===== config.mk =====
export PLATFORM = ihp-sg13g2
export DESIGN_NAME = core_seq_flat
export DESIGN_NICKNAME = d
export VERILOG_FILES = /design/src/rtl/core_seq_pkg.sv /design/src/rtl/core_seq_if.sv /design/src/rtl/core_seq_commit_fifo.sv /design/src/rtl/core_seq.sv /design/src/flat_wrapper.sv
export SDC_FILE = /design/constraint.sdc
export NUM_CORES = 1
export LEC_CHECK = 0
export BUFFER_PORTS_ARGS = -buffer_cell sg13g2_buf_1
export CAP_MARGIN = 0
export CORE_ASPECT_RATIO = 2
export CORE_MARGIN = 20
export CORE_UTILIZATION = 59
export CTS_CLUSTER_SIZE = 4
export DETAILED_ROUTE_END_ITERATION = 7
export PLACE_DENSITY = 0.82
export SETUP_SLACK_MARGIN = 0.1
export SLEW_MARGIN = 25
export SYNTH_ARGS = -nofsm -noshare
export SYNTH_HDL_FRONTEND = slang
export SYNTH_SLANG_ARGS = --single-unit
export TNS_END_PERCENT = 50

===== constraint.sdc =====
create_clock -name clk -period 1.7 [get_ports clk]
set_input_delay 0.085 -clock clk [delete_from_list [all_inputs] [get_ports clk]]
set_output_delay 0.085 -clock clk [all_outputs]
set_load 0.005 [all_outputs]

===== src/rtl/core_seq_pkg.sv =====
// core_seq_pkg: types shared by the multicycle sequencer and its commit FIFO.
//   seq_state_t  - sequencer states FETCH/DECODE/EXEC/MEM/WB
//   commit_rec_t - one retired-instruction record; pc/wdata are stored at the
//                  maximum width (REC_XLEN) and narrowed by the consumer.
package core_seq_pkg;

  localparam int REC_XLEN = 64;

  typedef enum logic [2:0] {
    FETCH,
    DECODE,
    EXEC,
    MEM,
    WB
  } seq_state_t;

  typedef struct packed {
    logic [REC_XLEN-1:0] pc;
    logic [31:0]         instr;
    logic                wen;
    logic [4:0]          rdc;
    logic [REC_XLEN-1:0] wdata;
    logic                skip;
  } commit_rec_t;

  localparam int REC_W = $bits(commit_rec_t);

endpackage


===== src/rtl/core_seq_if.sv =====
// core_seq_if: commit channel toward the show/difftest consumer.
//   master (sequencer): drives cm_valid and the head-entry fields, reads cm_ready
//   slave  (consumer) : the reverse
interface core_seq_if #(
  parameter int XLEN = 64
);
  logic            cm_valid;
  logic            cm_ready;
  logic [XLEN-1:0] cm_pc;
  logic [31:0]     cm_instr;
  logic            cm_wen;
  logic [4:0]      cm_rdc;
  logic [XLEN-1:0] cm_wdata;
  logic            cm_skip;

  modport master (
    output cm_valid, cm_pc, cm_instr, cm_wen, cm_rdc, cm_wdata, cm_skip,
    input  cm_ready
  );

  modport slave (
    input  cm_valid, cm_pc, cm_instr, cm_wen, cm_rdc, cm_wdata, cm_skip,
    output cm_ready
  );
endinterface


===== src/rtl/core_seq_commit_fifo.sv =====
// commit_fifo: first-word fall-through FIFO of DEPTH entries, W bits each.
//   push/wr_data - write request (taken when not full, or when a pop frees a slot)
//   pop          - read request (ignored while empty)
//   rd_data      - head entry, forced to 0 while empty
//   empty/full   - occupancy flags from (log2(DEPTH)+1)-bit wrapping pointers
module commit_fifo #(
  parameter int DEPTH = 4,
  parameter int W     = 8
) (
  input  logic         clk,
  input  logic         rst,
  input  logic         push,
  input  logic [W-1:0] wr_data,
  input  logic         pop,
  output logic [W-1:0] rd_data,
  output logic         empty,
  output logic         full
);
  localparam int AW = $clog2(DEPTH);

  logic [W-1:0] mem [DEPTH];
  logic [AW:0]  wr_ptr, rd_ptr;
  logic         do_push, do_pop;

  assign empty   = (wr_ptr == rd_ptr);
  // extra MSB distinguishes full from empty when the index bits match
  assign full    = (wr_ptr[AW] != rd_ptr[AW]) && (wr_ptr[AW-1:0] == rd_ptr[AW-1:0]);
  assign do_pop  = pop && !empty;
  assign do_push = push && (!full || do_pop);
  assign rd_data = empty ? '0 : mem[rd_ptr[AW-1:0]];

  always_ff @(posedge clk) begin
    if (rst) begin
      wr_ptr <= '0;
      rd_ptr <= '0;
    end else begin
      if (do_push) wr_ptr <= wr_ptr + 1'b1;
      if (do_pop)  rd_ptr <= rd_ptr + 1'b1;
    end
  end

  always_ff @(posedge clk) begin
    if (!rst && do_push) mem[wr_ptr[AW-1:0]] <= wr_data;
  end
endmodule


===== src/rtl/core_seq.sv =====
// core_seq: multicycle FETCH/DECODE/EXEC/MEM/WB sequencer for the RV64 core.
//   clk, rst        - clock, synchronous active-high reset
//   if_req/if_ok    - fetch handshake, if_pc/if_instr captured on if_ok
//   dec_*           - decoded control fields, captured in DECODE
//   ex_start/ex_ok  - execute start pulse / multi-cycle completion
//   mem_req/mem_ok  - data access handshake
//   wb_data, rf_w   - writeback value and register-file write enable
//   cm              - commit channel (core_seq_if.master), one record per retire
//   wdog_trip       - sticky watchdog flag
// Optional: define CORE_SEQ_WDOG_EN to enable the per-state watchdog.
module core_seq
  import core_seq_pkg::*;
#(
  parameter int XLEN        = 64,
  parameter int DEPTH       = 4,
  parameter int WDOG_CYCLES = 1024
) (
  input  logic            clk,
  input  logic            rst,
  output logic            if_req,
  input  logic            if_ok,
  input  logic [XLEN-1:0] if_pc,
  input  logic [31:0]     if_instr,
  input  logic            dec_multi,
  input  logic            dec_load,
  input  logic            dec_store,
  input  logic            dec_rfw,
  input  logic            dec_skip,
  input  logic [4:0]      dec_rdc,
  output logic            ex_start,
  input  logic            ex_ok,
  output logic            mem_req,
  input  logic            mem_ok,
  input  logic [XLEN-1:0] wb_data,
  output logic            rf_w,
  core_seq_if.master      cm,
  output logic            wdog_trip
);
  seq_state_t      state, state_d;
  logic [XLEN-1:0] pc_q;
  logic [31:0]     instr_q;
  logic            multi_q, mem_op_q, rfw_q, skip_q;
  logic [4:0]      rdc_q;

  logic            push, pop, fifo_full, fifo_empty;
  commit_rec_t     rec, head;

  assign pop = cm.cm_valid && cm.cm_ready;

`ifdef CORE_SEQ_WDOG_EN
  localparam int CW = $clog2(WDOG_CYCLES + 1);
  logic [CW-1:0] wdog_cnt;
  logic          wdog_hit;
  logic          wdog_q;
`endif

  always_comb begin
    state_d  = state;
    if_req   = 1'b0;
    ex_start = 1'b0;
    mem_req  = 1'b0;
    rf_w     = 1'b0;
    push     = 1'b0;
    case (state)
      FETCH:  begin
        if_req = 1'b1;
        if (if_ok) state_d = DECODE;
      end
      DECODE: begin
        ex_start = 1'b1;
        state_d  = EXEC;
      end
      EXEC:   if (!multi_q || ex_ok) state_d = mem_op_q ? MEM : WB;
      MEM:    begin
        mem_req = 1'b1;
        if (mem_ok) state_d = WB;
      end
      WB:     begin
        // a pop this cycle frees the slot we are about to fill
        if (!fifo_full || pop) begin
          rf_w    = rfw_q;
          push    = 1'b1;
          state_d = FETCH;
        end
      end
      default: state_d = FETCH;
    endcase
`ifdef CORE_SEQ_WDOG_EN
    wdog_hit = 1'b0;
    // only fires while the state would otherwise hold; WB stalls are exempt
    if ((state == FETCH || state == EXEC || state == MEM) && state_d == state &&
        wdog_cnt == CW'(WDOG_CYCLES - 1)) begin
      wdog_hit = 1'b1;
      state_d  = FETCH;
    end
`endif
  end

  always_ff @(posedge clk) begin
    if (rst) begin
      state    <= FETCH;
      pc_q     <= '0;
      instr_q  <= '0;
      multi_q  <= 1'b0;
      mem_op_q <= 1'b0;
      rfw_q    <= 1'b0;
      skip_q   <= 1'b0;
      rdc_q    <= '0;
    end else begin
      state <= state_d;
      if (state == FETCH && if_ok) begin
        pc_q    <= if_pc;
        instr_q <= if_instr;
      end
      if (state == DECODE) begin
        multi_q  <= dec_multi;
        mem_op_q <= dec_load || dec_store;
        rfw_q    <= dec_rfw;
        skip_q   <= dec_skip;
        rdc_q    <= dec_rdc;
      end
    end
  end

`ifdef CORE_SEQ_WDOG_EN
  always_ff @(posedge clk) begin
    if (rst) begin
      wdog_cnt <= '0;
      wdog_q   <= 1'b0;
    end else begin
      if (wdog_hit || state_d != state) wdog_cnt <= '0;
      else                              wdog_cnt <= wdog_cnt + 1'b1;
      if (wdog_hit) wdog_q <= 1'b1;
    end
  end
  assign wdog_trip = wdog_q;
`else
  assign wdog_trip = 1'b0;
`endif

  // records are stored at full REC_XLEN width; narrower cores zero-extend
  always_comb begin
    rec                 = '0;
    rec.pc[XLEN-1:0]    = pc_q;
    rec.instr           = instr_q;
    rec.wen             = rfw_q;
    rec.rdc             = rdc_q;
    rec.wdata[XLEN-1:0] = wb_data;
    rec.skip            = skip_q;
  end

  commit_fifo #(.DEPTH(DEPTH), .W(REC_W)) u_fifo (
    .clk     (clk),
    .rst     (rst),
    .push    (push),
    .wr_data (rec),
    .pop     (pop),
    .rd_data (head),
    .empty   (fifo_empty),
    .full    (fifo_full)
  );

  assign cm.cm_valid = !fifo_empty;
  assign cm.cm_pc    = head.pc[XLEN-1:0];
  assign cm.cm_instr = head.instr;
  assign cm.cm_wen   = head.wen;
  assign cm.cm_rdc   = head.rdc;
  assign cm.cm_wdata = head.wdata[XLEN-1:0];
  assign cm.cm_skip  = head.skip;
endmodule

===== src/flat_wrapper.sv =====
// flat-port wrapper written by rule: the top's interface ports become plain ports
module core_seq_flat import core_seq_pkg::*;
#(
  parameter int XLEN        = 64,
  parameter int DEPTH       = 4,
  parameter int WDOG_CYCLES = 1024
)
  (clk, rst, if_req, if_ok, if_pc, if_instr, dec_multi, dec_load, dec_store, dec_rfw, dec_skip, dec_rdc, ex_start, ex_ok, mem_req, mem_ok, wb_data, rf_w, wdog_trip, cm_cm_valid, cm_cm_pc, cm_cm_instr, cm_cm_wen, cm_cm_rdc, cm_cm_wdata, cm_cm_skip, cm_cm_ready);
  core_seq_if #(.XLEN(XLEN)) cm_i ();
  input  logic clk;
  input  logic rst;
  output logic if_req;
  input  logic if_ok;
  input  logic [XLEN-1:0] if_pc;
  input  logic [31:0] if_instr;
  input  logic dec_multi;
  input  logic dec_load;
  input  logic dec_store;
  input  logic dec_rfw;
  input  logic dec_skip;
  input  logic [4:0] dec_rdc;
  output logic ex_start;
  input  logic ex_ok;
  output logic mem_req;
  input  logic mem_ok;
  input  logic [XLEN-1:0] wb_data;
  output logic rf_w;
  output logic wdog_trip;
  output wire logic [$bits(cm_i.cm_valid)-1:0] cm_cm_valid;
  output wire logic [$bits(cm_i.cm_pc)-1:0] cm_cm_pc;
  output wire logic [$bits(cm_i.cm_instr)-1:0] cm_cm_instr;
  output wire logic [$bits(cm_i.cm_wen)-1:0] cm_cm_wen;
  output wire logic [$bits(cm_i.cm_rdc)-1:0] cm_cm_rdc;
  output wire logic [$bits(cm_i.cm_wdata)-1:0] cm_cm_wdata;
  output wire logic [$bits(cm_i.cm_skip)-1:0] cm_cm_skip;
  input wire logic [$bits(cm_i.cm_ready)-1:0] cm_cm_ready;
  assign cm_cm_valid = cm_i.cm_valid;
  assign cm_cm_pc = cm_i.cm_pc;
  assign cm_cm_instr = cm_i.cm_instr;
  assign cm_cm_wen = cm_i.cm_wen;
  assign cm_cm_rdc = cm_i.cm_rdc;
  assign cm_cm_wdata = cm_i.cm_wdata;
  assign cm_cm_skip = cm_i.cm_skip;
  assign cm_i.cm_ready = cm_cm_ready;
  core_seq #(.XLEN(XLEN), .DEPTH(DEPTH), .WDOG_CYCLES(WDOG_CYCLES)) u_core (.clk(clk), .rst(rst), .if_req(if_req), .if_ok(if_ok), .if_pc(if_pc), .if_instr(if_instr), .dec_multi(dec_multi), .dec_load(dec_load), .dec_store(dec_store), .dec_rfw(dec_rfw), .dec_skip(dec_skip), .dec_rdc(dec_rdc), .ex_start(ex_start), .ex_ok(ex_ok), .mem_req(mem_req), .mem_ok(mem_ok), .wb_data(wb_data), .rf_w(rf_w), .cm(cm_i), .wdog_trip(wdog_trip));
endmodule

===== ihp-sg13g2_excerpts/config.mk =====
# Some lines of ihp-sg13g2/config.mk
# A value set with ?= is a default, which the design's own settings replace.
export DONT_USE_CELLS += \
sg13g2_lgcp_1 \
sg13g2_sighold \
sg13g2_slgcp_1 \
sg13g2_dfrbp_2
export CORE_MARGIN ?= 17.5
export PLACE_DENSITY ?= 0.65
export MIN_ROUTING_LAYER    ?= Metal2
export MAX_ROUTING_LAYER    ?= Metal5

===== ihp-sg13g2_excerpts/tech.lef =====
# Some lines of ihp-sg13g2/lef/sg13g2_tech.lef
LAYER Metal1
  TYPE ROUTING ;
  DIRECTION HORIZONTAL ;
  PITCH 0.42 ;
  WIDTH 0.16 ;
END Metal1
LAYER Metal2
  TYPE ROUTING ;
  DIRECTION VERTICAL ;
  PITCH 0.48 ;
  WIDTH 0.20 ;
END Metal2
LAYER Metal3
  TYPE ROUTING ;
  DIRECTION HORIZONTAL ;
  PITCH 0.42 ;
  WIDTH 0.20 ;
END Metal3
LAYER Metal4
  TYPE ROUTING ;
  DIRECTION VERTICAL ;
  PITCH 0.48 ;
  WIDTH 0.20 ;
END Metal4
LAYER Metal5
  TYPE ROUTING ;
  DIRECTION HORIZONTAL ;
  PITCH 0.42 ;
  WIDTH 0.20 ;
END Metal5
# Some lines of ihp-sg13g2/lef/sg13g2_stdcell.lef
SITE CoreSite
  CLASS CORE ;
  SIZE 0.48 BY 3.78 ;
END CoreSite

===== ihp-sg13g2_excerpts/setRC.tcl =====
# Some lines of ihp-sg13g2/setRC.tcl
# kohm/um and pF/um, for estimates until the routed wires are extracted.
set_layer_rc -layer Metal2 -resistance 2.53519E-03 -capacitance 1.69121E-04
set_layer_rc -layer Metal3 -resistance 1.54329E-03 -capacitance 1.82832E-04
set_layer_rc -layer Metal4 -resistance 6.31424E-04 -capacitance 1.66454E-04
set_layer_rc -layer Metal5 -resistance 6.84051E-04 -capacitance 8.57431E-05
set_wire_rc -signal -resistance 2.07259E-03 -capacitance 1.73072E-04
set_wire_rc -clock -resistance 2.48603E-03 -capacitance 1.44812E-04

===== ihp-sg13g2_excerpts/cells.lib =====
/* Parts of the Liberty data used for synthesis and timing (excerpt, values as in the source).
   Cells: for some kinds of gate, the type with the most instances after synthesis (run 1). Some
   cells of the worst setup path after synthesis (run 1) are included. Some of that path's arcs have
   their delay table, with only the index points near the path's slews and loads. Of an arc's
   conditions, only those that set its delay on the path are kept. The other tables are samples, cut
   to their first index points. Everything else is left out. */
/* ihp-sg13g2/lib/sg13g2_stdcell_typ_1p20V_25C.lib */
library (sg13g2_stdcell_typ_1p20V_25C) {
  delay_model : table_lookup;
  capacitive_load_unit (1,pf);
  leakage_power_unit : "1pW";
  time_unit : "1ns";
  voltage_unit : "1V";
  nom_temperature : 25;
  nom_voltage : 1.2;
  operating_conditions (sg13g2_stdcell_typ_1p20V_25C) {
    process : 1;
    temperature : 25;
    voltage : 1.2;
  }
  power_lut_template (POWER_7x7ds1) {
    variable_1 : input_transition_time;
    variable_2 : total_output_net_capacitance;
  }
  lu_table_template (TIMING_DELAY_7x7ds1) {
    variable_1 : input_net_transition;
    variable_2 : total_output_net_capacitance;
  }
  power_lut_template (passive_POWER_7x1ds1) {
    variable_1 : input_transition_time;
  }
  cell (sg13g2_and2_1) {
    area : 9.072;
    cell_leakage_power : 137.61;
    pin (X) {
      direction : "output";
      function : "(A*B)";
    }
    pin (A) {
      direction : "input";
      capacitance : 0.00254256;
    }
    pin (B) {
      direction : "input";
      capacitance : 0.00253612;
    }
  }
  cell (sg13g2_and4_2) {
    area : 16.3296;
    pin (X) {
      direction : "output";
      function : "(A*B*C*D)";
      timing () {
        related_pin : "C";
        timing_sense : positive_unate;
        timing_type : combinational;
        cell_rise (TIMING_DELAY_7x7ds1) {
          index_1 ("0.0186, 0.0966, 0.174");
          index_2 ("0.001, 0.0468");
          values ( \
            "0.164102, 0.26281", \
            "0.193103, 0.292539", \
            "0.216531, 0.317117" \
          );
        }
      }
    }
    pin (A) {
      direction : "input";
      capacitance : 0.00237367;
    }
    pin (B) {
      direction : "input";
      capacitance : 0.00249258;
    }
    pin (C) {
      direction : "input";
      capacitance : 0.00249039;
    }
    pin (D) {
      direction : "input";
      capacitance : 0.0024971;
    }
  }
  cell (sg13g2_buf_1) {
    area : 7.2576;
    cell_leakage_power : 110.317;
    pin (X) {
      direction : "output";
      function : "A";
    }
    pin (A) {
      direction : "input";
      capacitance : 0.00226339;
    }
  }
  cell (sg13g2_buf_16) {
    area : 45.36;
    pin (X) {
      direction : "output";
      function : "A";
      timing () {
        related_pin : "A";
        timing_sense : positive_unate;
        timing_type : combinational;
        cell_rise (TIMING_DELAY_7x7ds1) {
          index_1 ("0.0186, 0.0966");
          index_2 ("0.001, 0.3744");
          values ( \
            "0.0559696, 0.129942", \
            "0.09361, 0.168776" \
          );
        }
      }
    }
    pin (A) {
      direction : "input";
      capacitance : 0.0170499;
    }
  }
  cell (sg13g2_dfrbpq_1) {
    area : 48.9888;
    cell_leakage_power : 510.516;
    pin (Q) {
      direction : "output";
      function : "IQ";
    }
    pin (CLK) {
      direction : "input";
      capacitance : 0.00276968;
      internal_power () {
        rise_power (passive_POWER_7x1ds1) {
          index_1 ("0.0186, 0.0966, 0.174");
          values ( \
            "0.0110468, 0.0106605, 0.0106869" \
          );
        }
      }
    }
    pin (D) {
      direction : "input";
      capacitance : 0.00141962;
    }
    pin (RESET_B) {
      direction : "input";
      capacitance : 0.00508666;
    }
    ff (IQ,IQN) {
      clear : "RESET_B'";
      clocked_on : "CLK";
      next_state : "D";
    }
  }
  cell (sg13g2_mux2_1) {
    area : 18.144;
    cell_leakage_power : 246.339;
    pin (X) {
      direction : "output";
      function : "(!S*A0)+(S*A1)";
      timing () {
        related_pin : "S";
        timing_sense : negative_unate;
        timing_type : combinational;
        when : "(A0 * !A1)";
        cell_fall (TIMING_DELAY_7x7ds1) {
          index_1 ("0.0186, 0.0966");
          index_2 ("0.001, 0.0234");
          values ( \
            "0.138607, 0.204684", \
            "0.171992, 0.237997" \
          );
        }
      }
      internal_power () {
        related_pin : "S";
        rise_power (POWER_7x7ds1) {
          index_1 ("0.0186, 0.0966, 0.174");
          index_2 ("0.001, 0.0234, 0.039");
          values ( \
            "0.00907677, 0.00945737, 0.00948487", \
            "0.00898543, 0.00934673, 0.00940513", \
            "0.00895423, 0.00924473, 0.00930633" \
          );
        }
      }
    }
    pin (A0) {
      direction : "input";
      capacitance : 0.00278055;
    }
    pin (A1) {
      direction : "input";
      capacitance : 0.00288461;
    }
    pin (S) {
      direction : "input";
      capacitance : 0.00505031;
    }
  }
  cell (sg13g2_nand2_1) {
    area : 7.2576;
    cell_leakage_power : 81.2456;
    pin (Y) {
      direction : "output";
      function : "!(A*B)";
    }
    pin (A) {
      direction : "input";
      capacitance : 0.00288593;
    }
    pin (B) {
      direction : "input";
      capacitance : 0.00297812;
    }
  }
  cell (sg13g2_or4_1) {
    area : 14.5152;
    pin (X) {
      direction : "output";
      function : "(A+B+C+D)";
      timing () {
        related_pin : "C";
        timing_sense : positive_unate;
        timing_type : combinational;
        cell_rise (TIMING_DELAY_7x7ds1) {
          index_1 ("0.0186, 0.0966, 0.174");
          index_2 ("0.001, 0.0234");
          values ( \
            "0.0632132, 0.130249", \
            "0.102769, 0.170499", \
            "0.128953, 0.197958" \
          );
        }
      }
    }
    pin (A) {
      direction : "input";
      capacitance : 0.00258785;
    }
    pin (B) {
      direction : "input";
      capacitance : 0.00249715;
    }
    pin (C) {
      direction : "input";
      capacitance : 0.00246439;
    }
    pin (D) {
      direction : "input";
      capacitance : 0.00238229;
    }
  }
  cell (sg13g2_xnor2_1) {
    area : 14.5152;
    pin (Y) {
      direction : "output";
      function : "!(A^B)";
      timing () {
        related_pin : "B";
        timing_sense : positive_unate;
        timing_type : combinational;
        when : "A";
        cell_rise (TIMING_DELAY_7x7ds1) {
          index_1 ("0.0186, 0.0966");
          index_2 ("0.001, 0.0234");
          values ( \
            "0.0680719, 0.134896", \
            "0.100331, 0.168662" \
          );
        }
      }
    }
    pin (A) {
      direction : "input";
      capacitance : 0.00562179;
    }
    pin (B) {
      direction : "input";
      capacitance : 0.00508831;
    }
  }
}

# Cells and area after synthesis (run 1), for the excerpt's cell types
[synth_cell_usage]
columns = ["cell_type", "count", "total_area_um2"]
rows = [
  ["dfrbpq_1", 784, 38407.2],
  ["mux2_1", 673, 12210.9],
  ["nand2_1", 213, 1545.9],
  ["and2_1", 170, 1542.2],
  ["buf_1", 157, 1139.4],
  ["buf_16", 13, 589.7],
  ["xnor2_1", 2, 29.0],
  ["and4_2", 1, 16.3],
  ["or4_1", 1, 14.5],
  ["types not in the excerpt (26)", 438, 9799.5],
  ["total", 2452, 65294.8],
]

# Worst setup path after synthesis (run 1), arc by arc
# OpenSTA, ideal clock, no wires.
[synth_path_start]
path_kind = "register to register"
launch_clk_at_ns = 0.0000
[synth_path_arcs]
columns = ["cell_type", "pins", "edge_in_out", "input_transition_ns", "output_load_pF", "arc_delay_ns", "t_out_ns"]
rows = [
  ["dfrbpq_1", "CLK -> Q", "rise -> rise", 0.0000, 0.0087, 0.1698, 0.1698],
  ["buf_8", "A -> X", "rise -> rise", 0.0467, 0.0284, 0.0803, 0.2501],
  ["xnor2_1", "B -> Y", "rise -> rise", 0.0288, 0.0056, 0.0861, 0.3362],
  ["and4_2", "C -> X", "rise -> rise", 0.0777, 0.0144, 0.2151, 0.5513],
  ["buf_8", "A -> X", "rise -> rise", 0.0644, 0.0347, 0.0914, 0.6427],
  ["or4_1", "C -> X", "rise -> rise", 0.0326, 0.0087, 0.0934, 0.7361],
  ["buf_8", "A -> X", "rise -> rise", 0.0492, 0.0782, 0.1011, 0.8372],
  ["buf_16", "A -> X", "rise -> rise", 0.0527, 0.1387, 0.0999, 0.9371],
  ["buf_16", "A -> X", "rise -> rise", 0.0491, 0.0510, 0.0807, 1.0178],
  ["mux2_1", "S -> X", "rise -> fall", 0.0279, 0.0014, 0.1439, 1.1616],
]
[synth_path_end]
arrival_time_ns = 1.1616
required_ns = 1.5781
slack_ns = 0.4164

==> results.sh, run 1 <==
export IMPL_grt_pass1_vias=26400
export IMPL_finalSetupViolCount=0
export IMPL_setup_slack_ns=0.112
export IMPL_tap_cells=0
export IMPL_overflow=0
export IMPL_avgRoutedWirePerCell_um=40.5
export IMPL_ff2ff_path_depth=7
export IMPL_min_period_over_period_pct=93.4
export IMPL_via_count=26100
export IMPL_drv_fanout=1
export IMPL_synth_seq_cells=784
export IMPL_drc=0
export IMPL_yosysTopAreaCell="dfrbpq_1"
export IMPL_track_usage_pct=13.6
export IMPL_clock_latency_ns=0.40
export IMPL_grt_max_degree=17
export IMPL_status="complete, but fails checks"
export IMPL_rsz0062_at_grt="yes"
export IMPL_yosysTopAreaCellShare_pct=58.8
export IMPL_dp_slack_ns=0.111
export IMPL_synth_area_leaders="dfrbpq_1 (59%), mux2_1 (19%), mux4_1 (9.7%)"
export IMPL_r2r_end="u_core.instr_q[10]"
export IMPL_routed_wl_um=164000
export IMPL_die_area_sq_mm=0.140
export IMPL_ctsLongestPathBuffers=4
export IMPL_finalHoldViolCount=0
export IMPL_final_common_cell="tiehi"
export IMPL_yosysSeqAreaShare_pct=58.8
export IMPL_drtPass1Iterations=5
export IMPL_final_util_pct=81.7
export IMPL_ant_nets=0
export IMPL_viasPerCell=6.46
export IMPL_reg2reg_slack_ns=0.15
export IMPL_ys_warn_count=1
export IMPL_crit_required_ns=1.62
export IMPL_critPathLaunchType="flip-flop"
export IMPL_layout_min_cycle_time_ns=1.59
export IMPL_finalWeightedCongestion=0.551
export IMPL_worst_pin_slew_ns=0.333
export IMPL_drive_above_1_share_pct=13.2
export IMPL_drv_slew=0
export IMPL_finalPower_mw=62.5
export IMPL_core_sq_mm=0.109
export IMPL_rows=123
export IMPL_max_cap_violations=0
export IMPL_p_per_area_mw_per_mm2=702
export IMPL_synth_distinct_cells=35
export IMPL_die_w_um=275
export IMPL_avgSynthCellArea_sq_um=26.6
export IMPL_clk_pin_slew_ns=0.02
export IMPL_p_leak_nw=2250
export IMPL_violations="fanout limit"
export IMPL_layout_common_cells="tiehi (784), dfrbpq_1 (777), mux2_1 (673), buf_1 (406), buf_16 (282)"
export IMPL_synth_cell_area_sq_mm=0.0653
export IMPL_yosys_most_used_dff="dfrbpq_1"
export IMPL_slew_limit_headroom_pct=86.7
export IMPL_synth_cells=2452
export IMPL_drt_iter0_markers=2079
export IMPL_cts_tree="built"
export IMPL_crit_fanout=8
export IMPL_critPathCaptureType="output pin"
export IMPL_cts_buffers=245
export IMPL_cts_max_level=5
export IMPL_min_path_type="primary input to flip-flop"
export IMPL_start_util_pct=59.8
export IMPL_area_growth_syn_to_layout_pct=36.5
export IMPL_antenna_found_initial=1
export IMPL_root_buffer="buf_16"
export IMPL_path_class="flip-flop to output pin"
export IMPL_hpwl_um=96400
export IMPL_cts_sinks=784
export IMPL_pin_count=349
export IMPL_io_buffers=347
export IMPL_arrival_ns=1.50
export IMPL_grt_first_pass_wirelength_um=219000
export IMPL_crit_end="cm_cm_instr[9]"
export IMPL_layout_nets=4220
export IMPL_r2r_start="u_core.state[0]"
export IMPL_die_h_um=510
export IMPL_fmax_ghz=0.630
export IMPL_vdd_drop_max_v=0.00884
export IMPL_finClkSkew_ns=0.0152
[worst max-delay path: stages, from the launching register on]
cell and delay (ns):
dfrbpq_2 0.20, buf_8 0.09, buf_16 0.09, buf_16 0.09, buf_2 0.14, mux4_1 0.30
and2_1 0.11, buf_1 0.07
[per-stage QoR]
stage | cell area, sq um | hold slack [ns] | TNS, ns | std cells
after global routing | 89100 | 0.0405 | -0.0456 | 4047
after CTS | 87700 | 0.0225 | 0 | 4032
after global placement | 73000 | 0.253 | 0 | 3601
final | 89100 | 0.106 | 0 | 4047
after floorplan | 71000 | 0.191 | 0 | 3235
after detailed placement | 73000 | 0.256 | 0 | 3601
[cells in the mapped netlist (7+ instances only)]
master	instances
buf_2	36
a21oi_1	105
buf_1	157
nor2_1	7
dfrbpq_1	784
buf_8	58
and2_1	170
nand2_1	213
nor3_1	8
buf_4	18
mux4_1	167
mux2_1	673
nor2b_1	9
buf_16	13
[where the power goes]
| group | internal [mW] | switching [mW] |
|---|---|---|
| clock | 21.2 | 7.97 |
| sequential | 27.2 | 0.874 |
| combinational | 3.06 | 2.18 |
[cell type report]
class	instances	area [sq um]
fill	3014	20000
multi-input combinational	1381	23200
antenna	1	5.44
tie	785	5700
timing repair buffer	844	10500
sequential	784	38400
inverter	3	18.1
clock buffer	249	11300
[worst min-delay path by stage]
stage / start / endpoint / depth (start not counted)
after global routing: if_ok / u_core.state[2] / 5
after detailed placement: if_pc[50] / u_core.pc_q[50] / 3
after global placement: if_pc[19] / u_core.pc_q[19] / 3
final: if_ok / u_core.state[2] / 5
after floorplan: if_instr[0] / u_core.instr_q[0] / 2
after CTS: if_ok / u_core.state[2] / 5
[layer usage]
layer	global-route usage (%)	routed length, um	vias to the layer above
Metal1	-	-	11900
Metal2	37.8	93600	13000
Metal3	18.1	58900	1226
Metal4	0.795	11300	2
Metal5	0	44	-
[logic make-up after synthesis]
group / Yosys count / synth area share [%]
AOI/OAI and AO/OA: 111 / 1.55
DFF: 784 / 58.8
xor gates and xnor gates: 3 / 0.0667
and+or+nand+nor: 427 / 5.42
muxes: 840 / 28.4
buffers and inverters: 285 / 5.67
other: 2 / 0.0222
[timing repair]
item	CTS	global route
setup buffers	8	14
endpoints found under the setup margin	170	567
pin swaps	2	11
hold buffers	174	0
endpoints found under the hold margin	368	0
gates resized for setup	77	199
[sequential cells by signal, summed over array words and instances (netlist names), named ones only]
name and count:
u_core.skip_q 1, u_core.state 3, u_core.u_fifo.wr_ptr 3, u_core.u_fifo.rd_ptr 3, u_core.multi_q 1, u_core.pc_q 64, u_core.instr_q 32, u_core.rdc_q 5
u_core.rfw_q 1, u_core.u_fifo.mem 668, u_core.mem_op_q 1
Power figures use the tool's default switching activity.
==> run 2: changes to the inputs <==
--- a/config.mk
+++ b/config.mk
@@ -17,5 +17,6 @@
 export SLEW_MARGIN = 25
 export SYNTH_ARGS = -nofsm -noshare
 export SYNTH_HDL_FRONTEND = slang
+export SYNTH_HIERARCHICAL = 1
 export SYNTH_SLANG_ARGS = --single-unit
 export TNS_END_PERCENT = 50
==> constraint.sdc (replaced) <==
create_clock -name clk -period 1.8 [get_ports clk]
set_input_delay 0.09 -clock clk [delete_from_list [all_inputs] [get_ports clk]]
set_output_delay 0.09 -clock clk [all_outputs]
set_load 0.005 [all_outputs]
==> run 2 against run 1 <==
Effect of this change: the run ends with fanout limit, setup timing unresolved; clock-buffer cell count unchanged; via count up 7.6%; critical path depth increased by 13; clock power down 5%; non-clock buffer count grew 94; sequential power hardly changed; area after synthesis rose by 0.75%; cell area is 5.6% higher; register-to-register slack lost 0.40 ns; first-iteration DRC count rose by 24%; worst setup slack got worse by 0.37 ns; critical path type is now flip-flop to flip-flop.
==> results.sh, run 2 <==
export IMPL_tap_cells=0
export IMPL_critPathLaunchType="flip-flop"
export IMPL_antenna_found_initial=1
export IMPL_crit_required_ns=2.09
export IMPL_pwr_share_clk_pct=45.4
export IMPL_p_leak_nw=2220
export IMPL_layout_common_cells="tiehi (784), dfrbpq_1 (781), mux2_1 (674), buf_1 (477), buf_16 (385)"
export IMPL_violations="fanout limit, setup timing"
export IMPL_yosysTopAreaCellShare_pct=58.4
export IMPL_swShare_pct=19.3
export IMPL_die_w_um=276
export IMPL_netlist_top_cells_count="dfrbpq_1 (784), mux2_1 (674), and2_1 (169), mux4_1 (167), nand2_1 (164)"
export IMPL_p_comb_share_pct=9.2
export IMPL_place_area_sq_mm=0.0742
export IMPL_max_cap_violations=0
export IMPL_yosysSeqAreaShare_pct=58.4
export IMPL_cp_top_family="buffers and inverters"
export IMPL_crit_fanout=2
export IMPL_path_class="flip-flop to flip-flop"
export IMPL_finalPower_mw=61.3
export IMPL_finalSetupViolCount=739
export IMPL_setup_slack_ns=-0.255
export IMPL_drv_slew=0
export IMPL_finalHoldViolCount=0
export IMPL_track_usage_pct=15.0
export IMPL_via_count=28100
export IMPL_share_seq_of_total_power_pct=45.4
export IMPL_start_util_pct=59.5
export IMPL_grt_max_degree=17
export IMPL_drc=0
export IMPL_rows=124
export IMPL_grt_first_pass_wirelength_um=241000
export IMPL_synth_seq_cells=784
export IMPL_rsz0062_at_grt="yes"
export IMPL_drv_fanout=1
export IMPL_routed_wl_um=186000
export IMPL_vdd_drop_max_v=0.00773
export IMPL_hpwl_um=95100
export IMPL_min_path_type="primary input to flip-flop"
export IMPL_root_buffer="buf_16"
export IMPL_postLayoutCellArea_sq_mm=0.0941
export IMPL_final_common_cell="tiehi"
export IMPL_drtPass1Iterations=7
export IMPL_timing_critical_path_buf_inv=12
export IMPL_finalWeightedCongestion=0.547
export IMPL_p_sw_mw=11.8
export IMPL_core_sq_mm=0.110
export IMPL_ant_nets=0
export IMPL_min_period_over_period_pct=114
export IMPL_worst_pin_slew_ns=0.379
export IMPL_layout_nets=4322
export IMPL_layout_min_cycle_time_ns=2.05
export IMPL_largest_register_ffs=668
export IMPL_ctsLongestPathBuffers=4
export IMPL_yosys_most_used_dff="dfrbpq_1"
export IMPL_overflow=0
export IMPL_avgRoutedWirePerCell_um=44.8
export IMPL_grt_pass1_vias=27300
export IMPL_io_buffers=347
export IMPL_drt_iter0_markers=2571
export IMPL_cts_sinks=784
export IMPL_synth_area_leaders="dfrbpq_1 (58%), mux2_1 (19%), mux4_1 (9.7%)"
export IMPL_synth_cell_area_sq_mm=0.0658
export IMPL_fmax_ghz=0.487
export IMPL_synth_cells=2354
export IMPL_path_common_cell="buf_1"
export IMPL_cts_buffers=245
export IMPL_cts_tree="built"
export IMPL_arrival_ns=2.34
export IMPL_slew_limit_headroom_pct=84.9
export IMPL_die_h_um=512
export IMPL_die_area_sq_mm=0.141
export IMPL_drive_above_1_share_pct=15.6
export IMPL_finClkSkew_ns=0.0199
export IMPL_area_growth_syn_to_layout_pct=43.1
export IMPL_slowest_stage="dfrbpq_1"
export IMPL_ys_warn_count=5
export IMPL_cts_max_level=5
export IMPL_p_int_mw=49.5
export IMPL_clk_pin_slew_ns=0.02
export IMPL_critPathCaptureType="flip-flop"
export IMPL_status="complete, but fails checks"
export IMPL_yosysTopAreaCell="dfrbpq_1"
export IMPL_synth_most_common_cell="dfrbpq_1"
export IMPL_clock_latency_ns=0.41
export IMPL_viasPerCell=6.78
export IMPL_p_per_area_mw_per_mm2=652
export IMPL_avgSynthCellArea_sq_um=27.9
export IMPL_pin_count=349
export IMPL_max_stage_delay_ns=0.19
export IMPL_synth_distinct_cells=37
export IMPL_crit_path_cell_trace="xor2_1 > nand3b_1 > buf_2 > inv_4 > nor2b_2 > nor2b_2 > nor4_2 > buf_2 > nand2_2 > buf_1 > buf_1 > buf_1 > buf_1 > buf_1 > buf_1 > buf_2 > buf_2 > buf_2 > o21ai_1 > nand2b_1"
-- run 2: cell types whose count changed after synthesis, moves of 5 or more --
cell	previous run	this run
a21oi_1	105	67
a21oi_2	0	40
buf_1	157	48
buf_16	13	37
buf_2	36	24
buf_4	18	8
inv_1	3	8
nand2_1	213	164
nand2_2	0	49
nor3_1	8	3
-- run 2: cell families (layout without fill, tap and decap cells) --
group | Yosys count | count (layout) | share of synthesized area (%)
muxes | 842 | 842 | 28.3
DFF | 784 | 784 | 58.4
and+or+nand+nor | 424 | 424 | 5.62
buffers and inverters | 184 | 1196 | 5.69
AOI/OAI and AO/OA | 114 | 114 | 1.91
other | 3 | 786 | 0.0331
xor gates and xnor gates | 3 | 3 | 0.0662
-- run 2: per-stage QoR --
| stage | utilization (%) | setup slack (ns) | hold WS [ns] | setup TNS, ns | cells |
|---|---|---|---|---|---|
| after detailed placement | 67.2 | -0.0805 | 0.261 | -6.76 | 3610 |
| after CTS | 83.0 | -0.0231 | 0.0382 | -0.326 | 4087 |
| after floorplan | - | -0.00241 | 0.189 | -0.491 | 3136 |
| final | 85.2 | -0.255 | 0.125 | -95.20 | 4149 |
| after global placement | 67.2 | -0.0169 | 0.256 | -0.150 | 3610 |
| after global routing | 85.2 | -0.329 | 0.0726 | -144.01 | 4149 |
-- run 2: layout make-up --
type                    count  area [sq um]
repair buffers            938         15000
multi-input cells        1383         23600
flip-flops and latches    784         38400
clock buffers             249         11300
tie cells                 785          5700
fillers                  2544         16300
diodes                      1          5.44
inverters                   9          56.2
-- run 2: path summary, 6_finish.rpt --
path / slack [ns] / end / start / depth (start not counted)
worst max-delay path: -0.25 / u_core/u_fifo/wr_ptr[1] / u_core/u_fifo/rd_ptr[2] / 20
worst min-delay path: 0.12 / u_core/state[1] / mem_ok / 5
worst max register to register: -0.25 / u_core/u_fifo/wr_ptr[1] / u_core/u_fifo/rd_ptr[2] / 20
worst min register to register: 0.31 / u_core/u_fifo/mem[0][137] / u_core/u_fifo/mem[0][137] / 1
-- run 2: metal layers --
metal / routed length [um] / track usage [%] / vias to the layer above
Metal5: 50 / 0 / -
Metal4: 17300 / 1.35 / 13
Metal3: 67100 / 19.2 / 1829
Metal2: 101000 / 42.0 / 14100
Metal1: - / - / 12100
-- run 2: power groups by stage --
stage / clock [mW] / combinational (mW) / sequential (mW)
finish: 27.8 / 5.64 / 27.9
global route: 28.4 / 5.94 / 28.0
CTS: 27.3 / 4.99 / 27.6
detailed placement: 0 / 4.40 / 27.7
global placement: 0 / 4.29 / 27.6
floorplan: 0 / 3.63 / 27.2
-- run 2: what timing repair did --
item	in CTS	in global routing
setup endpoints to repair	787	913
hold buffers	171	0
endpoints found under the hold margin	362	0
setup buffers	57	62
pin swaps	9	11
gates resized for setup	285	153
-- run 2: worst min-delay path: cells and delay by family --
| family | cells | cell delay, ns |
|---|---|---|
| AOI/OAI and AO/OA | 2 | 0.18 |
| and+or+nand+nor | 2 | 0.14 |
| buffers and inverters | 1 | 0.08 |
